`src/rtl/accumulator_unit_pkg.sv`:
```
// Purpose: shared state encoding and widths for accumulator_unit.
// Latency: n/a (types and constants only).
// Backpressure: n/a.
package accumulator_unit_pkg;

   localparam int DATA_W = 8;
   localparam int CNT_W  = 8;

   typedef enum logic [1:0] {
      IDLE  = 2'd0,
      ACCUM = 2'd1,
      DONE  = 2'd2
   } state_t;

endpackage

```
`src/rtl/accumulator_unit_adder.sv`:
```
// Purpose: 8-bit ripple-carry adder, out = in1 + in2 mod 256 (no carry-out port).
// Latency: purely combinational.
// Backpressure: none.
// Ports: in1, in2 - operands; out - wrapped sum.
module adder (
   input  logic [7:0] in1,
   input  logic [7:0] in2,
   output logic [7:0] out
);

   logic [7:0] carry;

   assign carry[0] = 1'b0;

   for (genvar i = 0; i < 8; i++) begin : g_bit
      assign out[i] = in1[i] ^ in2[i] ^ carry[i];
      // The carry out of bit 7 is deliberately not produced.
      if (i < 7) begin : g_carry
         assign carry[i+1] = (in1[i] & in2[i]) | (carry[i] & (in1[i] ^ in2[i]));
      end
   end

endmodule

```
`src/rtl/accumulator_unit.sv`:
```
// Purpose: sums N_SAMPLES unsigned 8-bit samples through one adder, reports wrapped total + sticky carry flag.
// Latency: out_valid rises the cycle after the last sample is accepted; start costs one cycle.
// Backpressure: in_ready only in ACCUM; result held in DONE until out_ready.
// Ports: clk/rst (sync, active-high); start; in_data/in_valid/in_ready sample stream;
//        sum_out/overflow/out_valid/out_ready result stream; busy high in ACCUM or DONE.
module accumulator_unit #(
   parameter int N_SAMPLES = 4,
   parameter int DATA_W    = 8
) (
   input  logic              clk,
   input  logic              rst,
   input  logic              start,
   input  logic [DATA_W-1:0] in_data,
   input  logic              in_valid,
   output logic              in_ready,
   output logic [DATA_W-1:0] sum_out,
   output logic              overflow,
   output logic              out_valid,
   input  logic              out_ready,
   output logic              busy
);

   import accumulator_unit_pkg::*;

   localparam logic [CNT_W-1:0] LAST_IDX = CNT_W'(N_SAMPLES - 1);

   state_t            state;
   state_t            state_nx;
   logic [DATA_W-1:0] acc;
   logic [DATA_W-1:0] new_sum;
   logic [CNT_W-1:0]  cnt;
   logic              accept;
   logic              last;
   logic              carry;

   adder u_adder (
      .in1 (acc),
      .in2 (in_data),
      .out (new_sum)
   );

   // The adder has no carry-out; a wrapped result is always smaller than acc.
   assign carry  = (new_sum < acc);
   assign accept = in_valid && in_ready;
   assign last   = (cnt == LAST_IDX);

   // Moore outputs decoded from state.
   assign in_ready  = (state == ACCUM);
   assign out_valid = (state == DONE);
   assign busy      = (state != IDLE);

   always_ff @(posedge clk) begin
      if (rst) begin
         state <= IDLE;
      end else begin
         state <= state_nx;
      end
   end

   always_comb begin
      state_nx = state;
      case (state)
         IDLE: begin
            if (start) begin
               state_nx = ACCUM;
            end
         end
         ACCUM: begin
            if (accept && last) begin
               state_nx = DONE;
            end
         end
         DONE: begin
            // start in the transfer cycle is dropped; it must be re-presented in IDLE.
            if (out_ready) begin
               state_nx = IDLE;
            end
         end
         default: state_nx = IDLE;
      endcase
   end

   always_ff @(posedge clk) begin
      if (rst) begin
         acc      <= '0;
         cnt      <= '0;
         sum_out  <= '0;
         overflow <= 1'b0;
      end else begin
         case (state)
            IDLE: begin
               if (start) begin
                  acc      <= '0;
                  cnt      <= '0;
                  overflow <= 1'b0;
               end
            end
            ACCUM: begin
               if (accept) begin
                  acc      <= new_sum;
                  cnt      <= cnt + 1'b1;
                  overflow <= overflow | carry;
                  if (last) begin
                     sum_out <= new_sum;
                  end
               end
            end
            default: ;
         endcase
      end
   end

endmodule

```
`config.mk`:
```
export PLATFORM = ihp-sg13g2
export DESIGN_NAME = accumulator_unit
export DESIGN_NICKNAME = d
export VERILOG_FILES = /design/src/rtl/accumulator_unit_pkg.sv /design/src/rtl/accumulator_unit_adder.sv /design/src/rtl/accumulator_unit.sv
export SDC_FILE = /design/constraint.sdc
export NUM_CORES = 1
export LEC_CHECK = 0
export BUFFER_PORTS_ARGS = -buffer_cell sg13g2_buf_2
export CORE_UTILIZATION = 45
export CTS_CLUSTER_DIAMETER = 40
export CTS_CLUSTER_SIZE = 5
export DETAILED_ROUTE_END_ITERATION = 8
export GPL_TIMING_DRIVEN = 0
export HOLD_SLACK_MARGIN = 0.06
export PLACE_DENSITY = 0.77
export RECOVER_POWER = 25
export SYNTH_ARGS = -nofsm -noshare
export SYNTH_HDL_FRONTEND = slang
export SYNTH_SLANG_ARGS = --single-unit
```
`constraint.sdc`:
```
create_clock -name clk -period 1.22 [get_ports clk]
set_input_delay 0.122 -clock clk [delete_from_list [all_inputs] [get_ports clk]]
set_output_delay 0.122 -clock clk [all_outputs]
set_load 0.05 [all_outputs]
```
## After elaboration in Yosys (flattened, before gate mapping)

Index checks and enable logic that the tools add are counted.

- Flip-flop bits (word level): 27
- Bits of input ports: 13
- Output and inout bits: 12
- Logic and storage cells: 69

- Add/sub/neg operators: 1
- $lt $le $gt $ge: 1
- Equal/unequal tests: 7
- Muxes and demuxes: 12
- Bitwise operators: 35
- Reductions and logical operators: 8

Operators by type and width:

| kind | number |
|---|---|
| one-hot mux 8 bit (2 select lines) | 2 |
| 2-to-1 mux 8 bit | 3 |
| bitwise XOR 1 bit | 15 |
| AND 1 bit | 13 |
| AND reduction 3 bit | 3 |
| adder 8 x 1 -> 8 bit (second input constant) | 1 |
| == test 8 x 2 -> 1 bit (second input constant) | 1 |
| < comparator 8 bit | 1 |
| OR 1 bit | 7 |
| 2-to-1 mux 2 bit | 3 |
| != test 2 x 1 -> 1 bit (second input constant) | 3 |
| one-hot mux 2 bit (3 select lines) | 1 |
| nonzero test 2 bit | 2 |
| == test 2 x 1 -> 1 bit (second input constant) | 1 |
| == test 2 bit (second input constant) | 1 |
| logical AND 1 bit | 2 |
| logical NOT 2 bit | 1 |
| 2-to-1 mux 1 bit | 2 |
| != test 2 bit (second input constant) | 1 |
| one-hot mux 1 bit (2 select lines) | 1 |

## Longest topological paths before layout

Gate-level depths: netlist (run 1).

- Word-level depth: 18
- Gate-level depth with buffers: 8
- Mapped depth without buffers: 8

## Modules after synthesis

From an unflattened synthesis (run 1), not the netlist that was laid out.

- Cell total of the unflattened synthesis: 197
- Area, all modules: 3078.7 um2

Modules (own cells, without submodules):

| module | instances | cells an instance | area each (um2) | sequential area each (um2) |
|---|---|---|---|---|
| accumulator_unit | 1 | 142 | 2489.0 | 1322.7 |
| adder | 1 | 55 | 589.6 | 0.0 |

## Least setup slack after synthesis (run 1)

No wires, ideal clock.

- Path type: register to register
- Start point: register state[0]
- End point: register sum_out[5]
- Setup time: 0.127 ns
- Arrival time: 1.325 ns
- Required time: 1.093 ns
- Slack: -0.232 ns
- Stages on the path, launching flop included: 8
- Path buffers: 2
- Period minus slack after synthesis: 1.452 ns
- Path through: dfrbpq_1 > nor2b_1 > and2_1 > nand3_1 > buf_1 > buf_1 > nand2b_1 > a21oi_1

- Cells in the longest elaborated chain, start to end: 3

Ends and longest elaborated chain:

| element | RTL line | RTL |
|---|---|---|
| start, declared | accumulator_unit.sv:27 | `state_t state;` |
| start signal, assigned | accumulator_unit.sv:56 | `state <= state_nx;` |
| == test 2 x 1 -> 1 bit (*) | accumulator_unit.sv:48 | `assign in_ready = (state == ACCUM);` |
| named net in_ready | accumulator_unit.sv:15 | `output logic in_ready,` |
| logical AND 1 bit | accumulator_unit.sv:44 | `assign accept = in_valid && in_ready;` |
| AND reduction 3 bit (no source line) (*) | -- |  |
| end signal, assigned | accumulator_unit.sv:104 | `sum_out <= new_sum;` |
| end, declared | accumulator_unit.sv:16 | `output logic [DATA_W-1:0] sum_out,` |

Mark *: on every way through the listed nets, which the timed path passes. The rest lies on a longest branch.
A chain may end at the register's enable or synchronous reset.

## Worst setup path in the final report (run 1)

- Start point: register acc[2]
- End point: register acc[7]

- Cells in the longest elaborated chain, start to end: 14
- Elaborated cells on any way between the ends: 15
- Classes of those cells: mux (2); bitwise (13)

Ends and longest elaborated chain:

| element | RTL line | RTL |
|---|---|---|
| start, declared | accumulator_unit.sv:29 | `logic [DATA_W-1:0] acc;` |
| start signal, assigned | accumulator_unit.sv:100 | `acc <= new_sum;` |
| bitwise XOR 1 bit | accumulator_unit_adder.sv:19 | `assign carry[i+1] = (in1[i] & in2[i]) \| (carry[i] & (in1[i] ^ in2[i]));` |
| AND 1 bit | accumulator_unit_adder.sv:19 |  |
| OR 1 bit (*) | accumulator_unit_adder.sv:19 |  |
| AND 1 bit (*) | accumulator_unit_adder.sv:19 |  |
| OR 1 bit (*) | accumulator_unit_adder.sv:19 |  |
| AND 1 bit (*) | accumulator_unit_adder.sv:19 |  |
| OR 1 bit (*) | accumulator_unit_adder.sv:19 |  |
| AND 1 bit (*) | accumulator_unit_adder.sv:19 |  |
| OR 1 bit (*) | accumulator_unit_adder.sv:19 |  |
| AND 1 bit (*) | accumulator_unit_adder.sv:19 |  |
| OR 1 bit (*) | accumulator_unit_adder.sv:19 |  |
| bitwise XOR 1 bit (*) | accumulator_unit_adder.sv:16 | `assign out[i] = in1[i] ^ in2[i] ^ carry[i];` |
| 2-to-1 mux 8 bit (*) | accumulator_unit.sv:99 | `if (accept) begin` |
| one-hot mux 8 bit (2 select lines) (*) | accumulator_unit.sv:90 | `case (state)` |

Every way passes the cells marked *; elsewhere a longest branch is shown, timed or not. The select of a mux whose other input is x is not followed.

==> results of run 1 <==
==> logic make-up after synthesis <==
group	count (synthesis)
AO/OA/AOI/OAI	36
XOR/XNOR	21
buffers and inverters	13
flip-flops	27
multiplexers	2
other	1
AND/OR/NAND/NOR	90
==> power breakdown <==
group	total (mW)	switching, mW	internal (mW)
Combinational	0.195	0.110	0.0843
Clock	0.358	0.194	0.163
Sequential	1.23	0.0129	1.22
Total	1.78	0.317	1.46
==> timing repair <==
| action | 4_1_cts | 5_1_grt |
|---|---|---|
| cloned | 0 | 0 |
| setup buffers | 20 | 4 |
| gates resized for setup | 9 | 9 |
| pin swaps | 14 | 15 |
| setup endpoints to repair | 18 | 21 |
==> Yosys cell counts, types with 5 or more instances <==
library cell  count
dfrbpq_1         27
nor2_1           27
nand2_1          18
a21oi_1          14
xnor2_1          12
o21ai_1          11
xor2_1            9
nand2b_1          7
and2_1            6
buf_1             6
inv_1             6
nor2b_1           6
nor3_1            6
a22oi_1           5
nand3_1           5
nand4_1           5
==> sequential cells by signal, summed over array words and instances (netlist names) <==
name,count
acc,8
cnt,8
overflow,1
state,2
sum_out,8
==> worst paths after layout <==
check | endpoint | slack, ns | start
setup / recovery | acc[7] | -0.09 | acc[2]
hold reg to reg | sum_out[4] | 0.31 | sum_out[4]
hold / removal | state[1] | 0.13 | out_ready
setup reg to reg | acc[7] | -0.09 | acc[2]
==> layout make-up <==
class / instances / area (µm²) / share of cell area (%)
Tie cell: 27 / 196 / 5.34
Timing Repair Buffer: 51 / 428 / 11.7
Clock buffer: 6 / 79.8 / 2.18
Buffer: 7 / 85.3 / 2.33
Multi-Input combinational cell: 149 / 1510 / 41.1
Clock inverter: 1 / 5.44 / 0.148
Sequential cell: 27 / 1330 / 36.3
Inverter: 6 / 32.7 / 0.891
==> worst max-delay path, cell delays in order (launching register included) <==
cell and delay, ns:
dfrbpq_2 0.20, or2_1 0.13, buf_1 0.11, a21o_2 0.17, nand4_1 0.06, nand4_1 0.16, xnor2_1 0.13, mux2_1 0.18
o21ai_1 0.04
==> layer usage <==
metal / wire (µm) / track usage (%) / share of wire, %
Metal3: 2280 / 8.62 / 42
Metal2: 2910 / 14.1 / 54
Metal4: 196 / 0.282 / 3.6
Metal5: 0 / 0 / 0
==> results.cfg, run 1 <==
[outcome]
outcome = finished, violations left
failed_checks = negative setup slack

[clocking]
cts_buffers = 5
cts_root_buffer = buf_4
clock-sinks = 27
cts.clk_slew.worst_paths_ns = 0.05
cts.path.max_buffers = 2
cts_tree = done
clk_latency_ns = 0.20
h-tree-depth = 2
ctsHoldBuffers = 0

[power]
ir_drop_mv = 2.65
leakagePower_nw = 162
p_total_mw = 1.78
power_density_nw_per_um2 = 486

[routing]
ant_nets = 0
dr.pass1.iters = 4
wire_per_inst_um = 19.7
route.detailed.drc = 0
viasPerCell = 5.34
wl_um = 5390
num_vias = 1463
drtIter0Drc = 73

[floorplan]
coreArea_um2 = 6020
fp.dieH_um = 115
std_cell_rows = 20
io-pin-count = 25
start_util_pct = 48.1
die_area_um2 = 13300
fp.dieW_um = 115
taps = 0

[cells_and_area]
final_util_pct = 60.9
syn2layout_area_growth_pct = 26.6
layoutNonFillerInstCount = 274
antennaDiodeCount = 0
final_area_um2 = 3670
final_layout_size_suffix_gt1_share_pct = 17.5
nets = 287
final_common_cell = buf_1
final_cell_mix = buf_1, tiehi, nor2_1
nFillCells = 343

[logic_synthesis]
synthCells = 190
synth_xor_area_share_pct = 10.5
synth_simple_gate_area_share_pct = 26.3
synth_ff_type = dfrbpq_1
synth.largest_area_cell = dfrbpq_1
yosysSeqAreaShare_pct = 45.7
yosysTopAreaCellShare_pct = 45.7
synth_mux_area_share_pct = 1.25
synth_cell_types = 28
postSynthAreaPerCell_um2 = 15.2
synth_compound_area_share_pct = 12.5
synth-seq-cells = 27
synth_warnings = 1
synth.top_cells.by_area = dfrbpq_1, nor2_1, xnor2_1
synth_area_um2 = 2900
synth_comb_area_leader = simple AND/OR/NAND/NOR gates

[worst_setup_path]
critical_path.endpoint_type = flop
crit_path_start_kind = flop
path_max_fanout = 5
crit_type = flop to flop
worstRegToRegCells = 8
required_ns = 1.29
worstPathArrival_ns = 1.38

[placement]
place_ws_ns = -0.294
numPortBuffers = 23
hpwl_um = 3860
place_congestion = 0.500
dp_cells = 245
postPlaceCellArea_um2 = 3350

[global_route]
grt_pass1_vias = 1510
grt_max_degree = 9
gr-total-overflow = 0
grt_pass1_wl_um = 8470
track_usage_pct = 5.56
antenna_found_initial = 0

[timing]
fin_tns_setup_ns = -0.404
period_needed_ns = 1.31
fanout_violations = 0
rsz0062_at_grt = yes
finalSetupViolations = 8
whs_ns = 0.131
worstMarginPinSlew_ns = 0.219
setup_ws_ns = -0.0907
min_period_over_period_pct = 107
relSlewSlack_pct = 91.3
finalClockSkew_ns = 0.00587
timing.fmax_mhz = 763
hold_violations = 0
drv_slew = 0

[job]
drv_cap = 0

[min_path]
hold_path_class = input port to flop
hold_depth = 3
Note: power is estimated with default switching activity, not from simulation.
==> inputs of run 2 (changes only) <==
- PLACE_DENSITY: 0.77 -> 0.74
- clock period: 1.22 -> 1.54 ns (I/O delays scaled with it)
==> run 2 against run 1 <==
Net effect:
- the flow now finishes without violations
- highest routed layer unchanged
- hold slack better by 0.046 ns
- largest power group unchanged
- power down 22%
- sequential share of layout area up 2.4 points
- final cell count down 8.0%
- global-route usage down 0.23 points
- sequential power down 21%
==> results.cfg, run 2 (synthesis gave the netlist of run 1 again) <==
[global_route]
grt_pass1_wl_um = 8170
antenna_found_initial = 0
grt_pass1_vias = 1398
grt_max_degree = 9
gr-total-overflow = 0
track_usage_pct = 5.33

[routing]
wire_per_inst_um = 19.3
num_vias = 1341
viasPerCell = 5.32
dr.pass1.iters = 4
wl_um = 4870
ant_nets = 0
route.detailed.drc = 0
drtIter0Drc = 98

[worst_setup_path]
critical_path.endpoint_type = flop
path_cells = nor2_2, o21ai_1, buf_2, a21o_2, nand4_1, nand4_1, xnor2_1, mux2_1, o21ai_1
cpMaxStageDelayCell = dfrbpq_1
crit_path_start_kind = flop
required_ns = 1.61
path_buf_inv = 1
worstPathArrival_ns = 1.50
crit_type = flop to flop
path_max_fanout = 6
critPathTopFamily = simple AND/OR/NAND/NOR gates
max_stage_delay_ns = 0.24

[timing]
relSlewSlack_pct = 90.5
period_needed_ns = 1.43
drv_slew = 0
whs_ns = 0.177
min_period_over_period_pct = 92.8
worstMarginPinSlew_ns = 0.238
finalClockSkew_ns = 0.00311
fanout_violations = 0
fin_tns_setup_ns = 0
hold_violations = 0
timing.fmax_mhz = 700
finalSetupViolations = 0

[cells_and_area]
layoutNonFillerInstCount = 252
nets = 266
reg.largest.list = acc: 8 flops, cnt: 8 flops, sum_out: 8 flops
final_layout_size_suffix_gt1_share_pct = 12.3
final_area_um2 = 3420
final_cell_mix = nor2_1, dfrbpq_1, tiehi
syn2layout_area_growth_pct = 18.0
antennaDiodeCount = 0

[power]
p_sw_share_pct = 17.3
leakagePower_nw = 176
comb_power_share_pct = 10.1
clockPowerShare_pct = 19.6
ir_drop_mv = 11.9
p_int_mw = 1.14
power_frac_seq_pct = 70.3
power_density_nw_per_um2 = 405
power_switching_mw = 0.239
p_total_mw = 1.38

[outcome]
outcome = finished clean

[min_path]
hold_path_class = input port to flop

[clocking]
cts.path.max_buffers = 2
cts_tree = done
clk_latency_ns = 0.20
h-tree-depth = 2
cts_buffers = 5
cts.clk_slew.worst_paths_ns = 0.05
cts_root_buffer = buf_4
clock-sinks = 27

[job]
drv_cap = 0

[floorplan]
std_cell_rows = 20
fp.dieW_um = 115
fp.dieH_um = 115
start_util_pct = 48.1
io-pin-count = 25
taps = 0
coreArea_um2 = 6020
die_area_um2 = 13300

[placement]
dp_cells = 245
numPortBuffers = 23
postPlaceCellArea_um2 = 3340
place_congestion = 0.502
hpwl_um = 3830
## run 2: through the flow
| step | util (%) | setup WS (ns) |
|---|---|---|
| floorplan | - | 0.0884 |
| global placement | 54.7 | 0.104 |
| detailed placement | 55.4 | 0.0103 |
| CTS | 56.7 | 0.0444 |
| global route | 56.7 | -0.00147 |
| finish | 56.7 | 0.112 |
## run 2: power by group through the flow
stage	Clock, mW	Sequential, mW	Combinational [mW]
final	0.271	0.972	0.140
after global routing	0.305	0.973	0.156
after CTS	0.280	0.972	0.138
after detailed placement	0	0.986	0.136
after global placement	0	0.986	0.132
after floorplan	0	0.984	0.0981
## run 2: routing by layer
metal / wire length, µm / GRT usage [%] / vias up
Metal1: - / - / 755
Metal2: 2700 / 14.1 / 575
Metal3: 2070 / 8.04 / 11
Metal4: 101 / 0 / 0
Metal5: 0 / 0 / -
## run 2: layout make-up
type,count,area (µm²)
multi-input cells,149,1470
fillers,347,2610
flip-flops and latches,27,1320
plain buffers,7,67.1
inverters,6,32.7
clock inverters,1,5.44
tie cells,27,196
repair buffers,30,249
clock buffers,5,72.6
## run 2: path summary, 6_finish.rpt
| path | end | depth (start not counted) | slack, ns | from |
|---|---|---|---|---|
| setup / recovery | acc[7] | 9 | 0.11 | acc[1] |
| hold / removal | state[1] | 3 | 0.18 | out_ready |
| setup reg to reg | acc[7] | 9 | 0.11 | acc[1] |
| hold reg to reg | sum_out[4] | 2 | 0.30 | sum_out[4] |
## run 2: worst reg2reg max path: cells and delay by family, from the launching register on
kind | cells | stage delay (ns)
multiplexers | 1 | 0.19
buffers and inverters | 1 | 0.10
XOR/XNOR | 1 | 0.14
AND/OR/NAND/NOR | 3 | 0.37
AO/OA/AOI/OAI | 3 | 0.27
flip-flops | 1 | 0.24
## run 2: repair_timing
item	4_1_cts	5_1_grt
endpoints found under the setup margin	2	10
setup buffers	0	1
hold buffers	0	0
gates cloned	0	0
gates resized for setup	1	3
pin swaps	0	2
==> inputs of run 3 (changes only) <==
- CORE_ASPECT_RATIO: default -> 0.9
- REMOVE_ABC_BUFFERS: default -> 1
==> run 3 against run 2 <==
Net effect:
- hold slack worse by 0.074 ns
- clock skew up 0.00079 ns
- worst setup slack worse by 0.020 ns
- flip-flop and latch count unchanged
- core utilization down 0.39 points
- critical path depth down 1
- cell area down 0.53%
- first-iteration DRC count down 33%
- clock power up 1%
- routed wire length up 3.9%
==> results.cfg, run 3 (synthesis gave the netlist of run 1 again) <==
[floorplan]
fp.dieW_um = 120
coreArea_um2 = 6030
die_area_um2 = 13300
taps = 0
fp.dieH_um = 111
io-pin-count = 25
start_util_pct = 48.0
std_cell_rows = 19

[worst_setup_path]
worstRegToRegCells = 8
r2r_slack_ns = 0.09
crit_path_start_kind = flop
required_ns = 1.61
worst_r2r_startpoint = acc[1]
r2r-end = acc[7]
critical_path.endpoint_type = flop
path_max_fanout = 6
worstPathArrival_ns = 1.52
crit_type = flop to flop

[global_route]
track_usage_pct = 5.64
grt_pass1_vias = 1411
antenna_found_initial = 0
gr-total-overflow = 0
grt_pass1_wl_um = 8400
grt_max_degree = 9

[cells_and_area]
syn2layout_area_growth_pct = 17.4
nFillCells = 350
final_util_pct = 56.3
antennaDiodeCount = 0
final_layout_size_suffix_gt1_share_pct = 12.0
layoutNonFillerInstCount = 251
reg.largest.list = acc: 8 flops, cnt: 8 flops, sum_out: 8 flops
nets = 265
final_cell_mix = dfrbpq_1, tiehi, nor2_1
seq_area_um2 = 1320
multi_input_area_um2 = 1470

[clocking]
cts_root_buffer = buf_4
clk_latency_ns = 0.20
ctsHoldBuffers = 0
cts.clk_slew.worst_paths_ns = 0.05
clock-sinks = 27
h-tree-depth = 2
cts.path.max_buffers = 2
cts_tree = done
cts_buffers = 5

[timing]
worstMarginPinSlew_ns = 0.240
period_needed_ns = 1.45
whs_ns = 0.103
finalSetupViolations = 0
relSlewSlack_pct = 90.4
hold_violations = 0
setup_ws_ns = 0.0918
fanout_violations = 0
drv_slew = 0
timing.fmax_mhz = 691
finalClockSkew_ns = 0.00389
min_period_over_period_pct = 94.0

[power]
power_density_nw_per_um2 = 407
leakagePower_nw = 175
p_total_mw = 1.38
ir_drop_mv = 3.46

[routing]
viasPerCell = 5.39
wire_per_inst_um = 20.2
route.detailed.drc = 0
dr.pass1.iters = 4
dr_wl_metal4_um = 140
metal2_length_um = 2720
wl_metal3_um = 2210
num_vias = 1353
wl_um = 5060
drtIter0Drc = 66
ant_nets = 0

[min_path]
hold_path_class = input port to flop
min_from = rst
whs_endpoint = sum_out[5]
hold_depth = 2

[placement]
hpwl_um = 3880
dp_cells = 241
place_congestion = 0.503
numPortBuffers = 24
place_ws_ns = -0.00942

[job]
drv_cap = 0

[outcome]
outcome = finished clean
-- run 3: cell count changes in the layout (fill, tap and decap cells not counted), sizes merged --
cell | before | now
buf | 42 | 41
-- run 3: metrics by stage --
| step | TNS [ns] | area [µm²] |
|---|---|---|
| 2_1_floorplan | -0.0552 | 3020 |
| 3_3_place_gp | -0.520 | 3240 |
| 3_5_place_dp | -0.0107 | 3290 |
| 4_1_cts | 0 | 3380 |
| 5_1_grt | -0.0210 | 3400 |
| 6_report | 0 | 3400 |
-- run 3: repair_timing --
item                                    CTS  global route
resized for setup                         1             4
endpoints found under the setup margin    5             8
pin swaps                                 1             2
setup buffers                             1             3
-- run 3: layout make-up --
cell class                      count  share of cell area [%]
Clock buffer                        5                    2.14
Sequential cell                    27                    38.9
Tie cell                           27                    5.77
Inverter                            6                   0.961
Timing Repair Buffer               36                    8.81
Clock inverter                      1                   0.160
Multi-Input combinational cell    149                    43.2
-- run 3: where the power goes --
group          internal (mW)  switching (mW)  total, mW
registers              0.961          0.0109      0.972
clock network          0.122           0.152      0.275
logic                 0.0565          0.0810      0.138
total                   1.14           0.244       1.38
-- run 3: critical path, cell delays in order, from the launching register on --
cell and delay (ns):
dfrbpq_1 0.24, a22oi_1 0.10, o21ai_1 0.13, a21o_2 0.19
nand4_1 0.06, nand4_1 0.24, xnor2_1 0.15, mux2_1 0.19
o21ai_1 0.04
-- run 3: worst max path at each step --
stage                         from          to  cells past startpoint
after global routing        acc[1]      acc[7]                      8
final                       acc[1]      acc[7]                      8
after floorplan           state[0]  sum_out[6]                      5
after detailed placement  state[0]  sum_out[6]                      7
after global placement    state[0]  sum_out[6]                      5
after CTS                 state[0]      cnt[7]                      9
-- run 3: metal layers --
metal	track usage, %	vias to the layer above	part of all wire, %
Metal3	9.05	23	44
Metal2	14.1	580	54
Metal4	0	0	2.8
Metal5	0	-	0
Metal1	-	750	-
